## config.mk

```make
export PLATFORM = asap7
export DESIGN_NAME = and_or_tester
export DESIGN_NICKNAME = d
export VERILOG_FILES = /design/src/rtl/and_or_tester.sv
export SDC_FILE = /design/constraint.sdc
export NUM_CORES = 1
export LEC_CHECK = 0
export BUFFER_PORTS_ARGS = -buffer_cell BUFx2_ASAP7_75t_R
export CAP_MARGIN = 20
export CELL_PAD_IN_SITES_DETAIL_PLACEMENT = 0
export CELL_PAD_IN_SITES_GLOBAL_PLACEMENT = 2
export CORE_MARGIN = 2
export CORE_UTILIZATION = 37
export CORNER = TC
export CTS_BUF_LIST = BUFx8_ASAP7_75t_R
export DETAILED_ROUTE_END_ITERATION = 10
export MAX_ROUTING_LAYER = M5
export PLACE_DENSITY_LB_ADDON = 0.1
export SLEW_MARGIN = 15
export SYNTH_ARGS = -nofsm -noshare
export SYNTH_HDL_FRONTEND = slang
export SYNTH_SLANG_ARGS = --single-unit
```

## constraint.sdc

```tcl
# times in ps, capacitances in fF
create_clock -name clk -period 330 [get_ports clk]
set_input_delay 16.5 -clock clk [delete_from_list [all_inputs] [get_ports clk]]
set_output_delay 16.5 -clock clk [all_outputs]
set_load 5 [all_outputs]
```

## src/rtl/and_or_tester.sv

```systemverilog
// Stimulus/response checker for the 4-input AND-OR gate family.
// Walks all 16 vectors, compares against (in1&in2)|(in3&in4).
module and_or_tester #(
  parameter int SETTLE_CYCLES = 1,
  parameter int ERR_W         = 5
) (
  input  logic             clk,
  input  logic             rst_n,
  input  logic             start,
  input  logic             dut_out,
  output logic [3:0]       dut_in,
  output logic             busy,
  output logic             done,
  output logic             pass,
  output logic [ERR_W-1:0] err_cnt,
  output logic [3:0]       first_err_vec,
  output logic             first_err_valid
);

  localparam int SCW =
    (SETTLE_CYCLES > 1) ? $clog2(SETTLE_CYCLES) : 1;
  localparam logic [SCW-1:0] LOAD =
    SCW'(SETTLE_CYCLES - 1);
  localparam logic [ERR_W-1:0] ERR_MAX = '1;

  typedef enum logic [1:0] {
    IDLE,
    SETTLE,
    CHECK,
    DONE
  } state_e;

  state_e           state_q;
  logic [3:0]       vec_q;
  logic [SCW-1:0]   cnt_q;
  logic [ERR_W-1:0] err_q;
  logic [ERR_W-1:0] err_d;
  logic [3:0]       fev_q;
  logic             fval_q;
  logic             busy_q;
  logic             done_q;
  logic             exp_bit;
  logic             mismatch;

  // Golden reference and saturating error increment.
  always_comb begin
    exp_bit  = (vec_q[3] & vec_q[2]) | (vec_q[1] & vec_q[0]);
    mismatch = exp_bit ^ dut_out;
    err_d    = err_q;
    if (err_q != ERR_MAX) begin
      err_d = err_q + 1'b1;
    end
  end

  // Run sequencer: settle each vector, then sample and score it.
  always_ff @(posedge clk or negedge rst_n) begin
    if (!rst_n) begin
      state_q <= IDLE;
      vec_q   <= '0;
      cnt_q   <= '0;
      err_q   <= '0;
      fev_q   <= '0;
      fval_q  <= 1'b0;
      busy_q  <= 1'b0;
      done_q  <= 1'b0;
    end else begin
      unique case (state_q)
        IDLE, DONE: begin
          if (start) begin
            vec_q   <= '0;
            err_q   <= '0;
            fev_q   <= '0;
            fval_q  <= 1'b0;
            done_q  <= 1'b0;
            busy_q  <= 1'b1;
            cnt_q   <= LOAD;
            state_q <= SETTLE;
          end
        end
        SETTLE: begin
          if (cnt_q == '0) begin
            state_q <= CHECK;
          end else begin
            cnt_q <= cnt_q - SCW'(1);
          end
        end
        CHECK: begin
          if (mismatch) begin
            err_q <= err_d;
            if (!fval_q) begin
              fev_q  <= vec_q;
              fval_q <= 1'b1;
            end
          end
          if (vec_q == 4'hF) begin
            busy_q  <= 1'b0;
            done_q  <= 1'b1;
            state_q <= DONE;
          end else begin
            vec_q   <= vec_q + 4'd1;
            cnt_q   <= LOAD;
            state_q <= SETTLE;
          end
        end
        default: begin
          state_q <= IDLE;
        end
      endcase
    end
  end

  assign dut_in          = vec_q;
  assign busy            = busy_q;
  assign done            = done_q;
  assign pass            = done_q & (err_q == '0);
  assign err_cnt         = err_q;
  assign first_err_vec   = fev_q;
  assign first_err_valid = fval_q;

endmodule

```

==> impl_metrics.yaml <==
global_route:
  grt_usage_pct: 4.53
  first_global_vias: 979
  grt_max_degree: 19
  overflow: 0
  grt_first_pass_wirelength_um: 459
die:
  die_y_um: 10.1
  core-area_sq_um: 35.9
  initial_utilization_pct: 38.9
  num_rows: 22
  io_pins: 21
  dieArea_sq_um: 103
  die_x_um: 10.1
pwr:
  p_per_area_nw_per_um2: 21300
  vdd_ir_drop_max_uv: 4950
  leakage_uw: 0.0121
sta:
  tns_ps: 0
  drv_slew: 0
  max_freq_ghz: 3.65
  setup-violations-final: 0
  rsz0062_at_grt: "no"
  finalCritPeriodShare_pct: 83.0
  min_period_ps: 274
  hold_violations: 0
  fin_skew_ps: 1.25
  max-slew-margin-rel_pct: 75.9
  tightest_slew_ps: 77.0
  whs_ps: 1.25
worst_setup_path:
  arrival_ps: 313
  crit_required_ps: 369
  path_class: "reg -> reg"
  critPathLaunchType: "register"
  crit_fanout: 7
  setup.worst_path.end_class: "register"
  r2r_slack_ps: 56
drt:
  dr.pass1.iters: 4
  vias: 997
  wirelength_um: 276
  via_per_inst: 5.48
  wl_per_cell_um: 1.52
  drc: 0
  final_antenna_net_count: 0
  first_iter_violations: 11
synth:
  avgSynthCellArea_sq_um: 0.143
  synthFlopType: "DFFASRHQNx1"
  synth-seq-area-share_pct: 48.8
  ys_top_cells_by_area: "DFFASRHQNx1 (49%), INVx1 (5.6%), OAI21x1 (5.0%)"
  synth_area_sq_um: 14.0
  ys_ff_latch: 18
  synth_top_area_share_pct: 48.8
  netlist_instances: 98
  yosys_warnings: 1
  yosys.area.top_type: "DFFASRHQNx1"
  ys_async_sr_fraction_pct: 100
  synth_cell_types: 29
job:
  cap_violations: 0
clock_tree:
  cts_resized: 0
  max-clock-path-buffers: 2
  cts-htree-levels: 1
  numCtsBuffers: 3
  cts_tree: "done"
  cts_setup_buffers: 0
  clkTransAtPathRegs_ps: 14
  numClockSinks: 18
  clk_latency_ps: 44
  cts_root_buffer: "BUFx8"
  ctsHoldBuffers: 2
worst_hold_path:
  holdCritPathClass: "in -> reg"
status:
  outcome: "finished, final reports clean"
place:
  dp.cells: 177
  dp_hpwl_um: 224
  io_buffers: 20
  gp_congestion: 0.518
cells_and_area:
  synthToLayoutAreaGrowth_pct: 28.2
  fin_util_pct: 49.9
  layout-drive-gt1-share_pct: 29.7
  diodes: 0
  instances_no_fill: 182
  fill_cells: 212
  fin_nets: 144
-- cells by family (layout without fill, tap and decap cells) --
logic type / Yosys count / after routing / synth area share [%]
flops: 18 / 18 / 48.8
other cells: 1 / 18 / 0.313
xor+xnor: 2 / 2 / 2.29
buf+inv: 22 / 45 / 8.24
fa+ha+maj: 1 / 1 / 0.938
compound gates: 24 / 24 / 19.2
simple gates: 30 / 30 / 20.2
-- worst paths after layout --
kind | start | end | cells after the start
max | err_cnt[0] | err_cnt[3] | 5
min | start | state_q[0] | 2
max reg2reg | err_cnt[0] | err_cnt[3] | 5
min reg2reg | first_err_vec[3] | first_err_vec[3] | 1
max in group asynchronous | rst_n | dut_in[1] | 3
min in group asynchronous | rst_n | err_cnt[0] | 3
-- where the power goes --
part           switching [uW]  total, uW  internal [uW]
Combinational             124        210           85.9
Clock                    19.6       50.6           30.9
Sequential               30.3        122           91.4
Total                     174        382            208
-- per-layer routing --
layer,routed length [um],global-route usage (%),share of wire [%],up-vias
M7,0,-,0,-
M3,122,6.23,44,48
M4,24,1.49,8.7,16
M5,15,1.53,5.4,0
M1,-,-,-,390
M6,0,-,0,0
M2,113,7.78,41,543
-- critical path: stages (launching register included) --
cell,delay [ps]
DFFASRHQNx1,76
OR3x1,42
OR5x1,47
OA211x2,53
AND4x1,26
AO21x2,25
-- metrics by stage --
step	setup WS, ps	area (sq um)	power [uW]
detailed placement	57.0	17.2	335
global route	51.3	17.9	399
CTS	56.3	17.9	386
global placement	60.2	17.2	333
finish	56.1	17.9	382
floorplan	61.5	14.7	302
-- sequential cells by signal, summed over array words and instances, names as in the netlist --
| name | cells |
|---|---|
| first_err_vec | 4 |
| done | 1 |
| state_q | 2 |
| dut_in | 4 |
| err_cnt | 5 |
| busy | 1 |
| first_err_valid | 1 |
-- cell usage after synthesis (2+ instances only) --
library cell	n
AND2x2	3
AND3x1	4
AND4x1	4
AO21x1	5
AO21x2	3
AOI21x1	4
DFFASRHQNx1	18
INVx1	18
NAND2x1	6
NOR2x1	2
OAI21x1	6
OAI22x1	2
OR3x1	6
XNOR2x2	2
-- placed cells by master (no fill, tap or decap), types with 2 or more instances in the layout --
cell type,n
NAND2x1,6
INVx1,18
BUFx2,22
AOI21x1,4
TIEHIx1,18
OR3x1,6
OAI22x1,2
AND4x1,4
AO21x1,5
AND2x2,3
BUFx8,3
XNOR2x2,2
DFFASRHQNx1,18
AND3x1,4
AO21x2,3
OAI21x1,6
NOR2x1,2
-- cell type report --
type / instances / area (sq um) / area share (%)
clock buffer: 3 / 0.525 / 2.93
timing repair buffer: 23 / 1.69 / 9.44
tap: 44 / 1.28 / 7.16
sequential: 18 / 6.82 / 38.1
multi-input combinational: 57 / 5.96 / 33.3
tie: 18 / 0.787 / 4.39
inverter: 19 / 0.846 / 4.72
No activity file was read; power rests on OpenSTA's default activity.
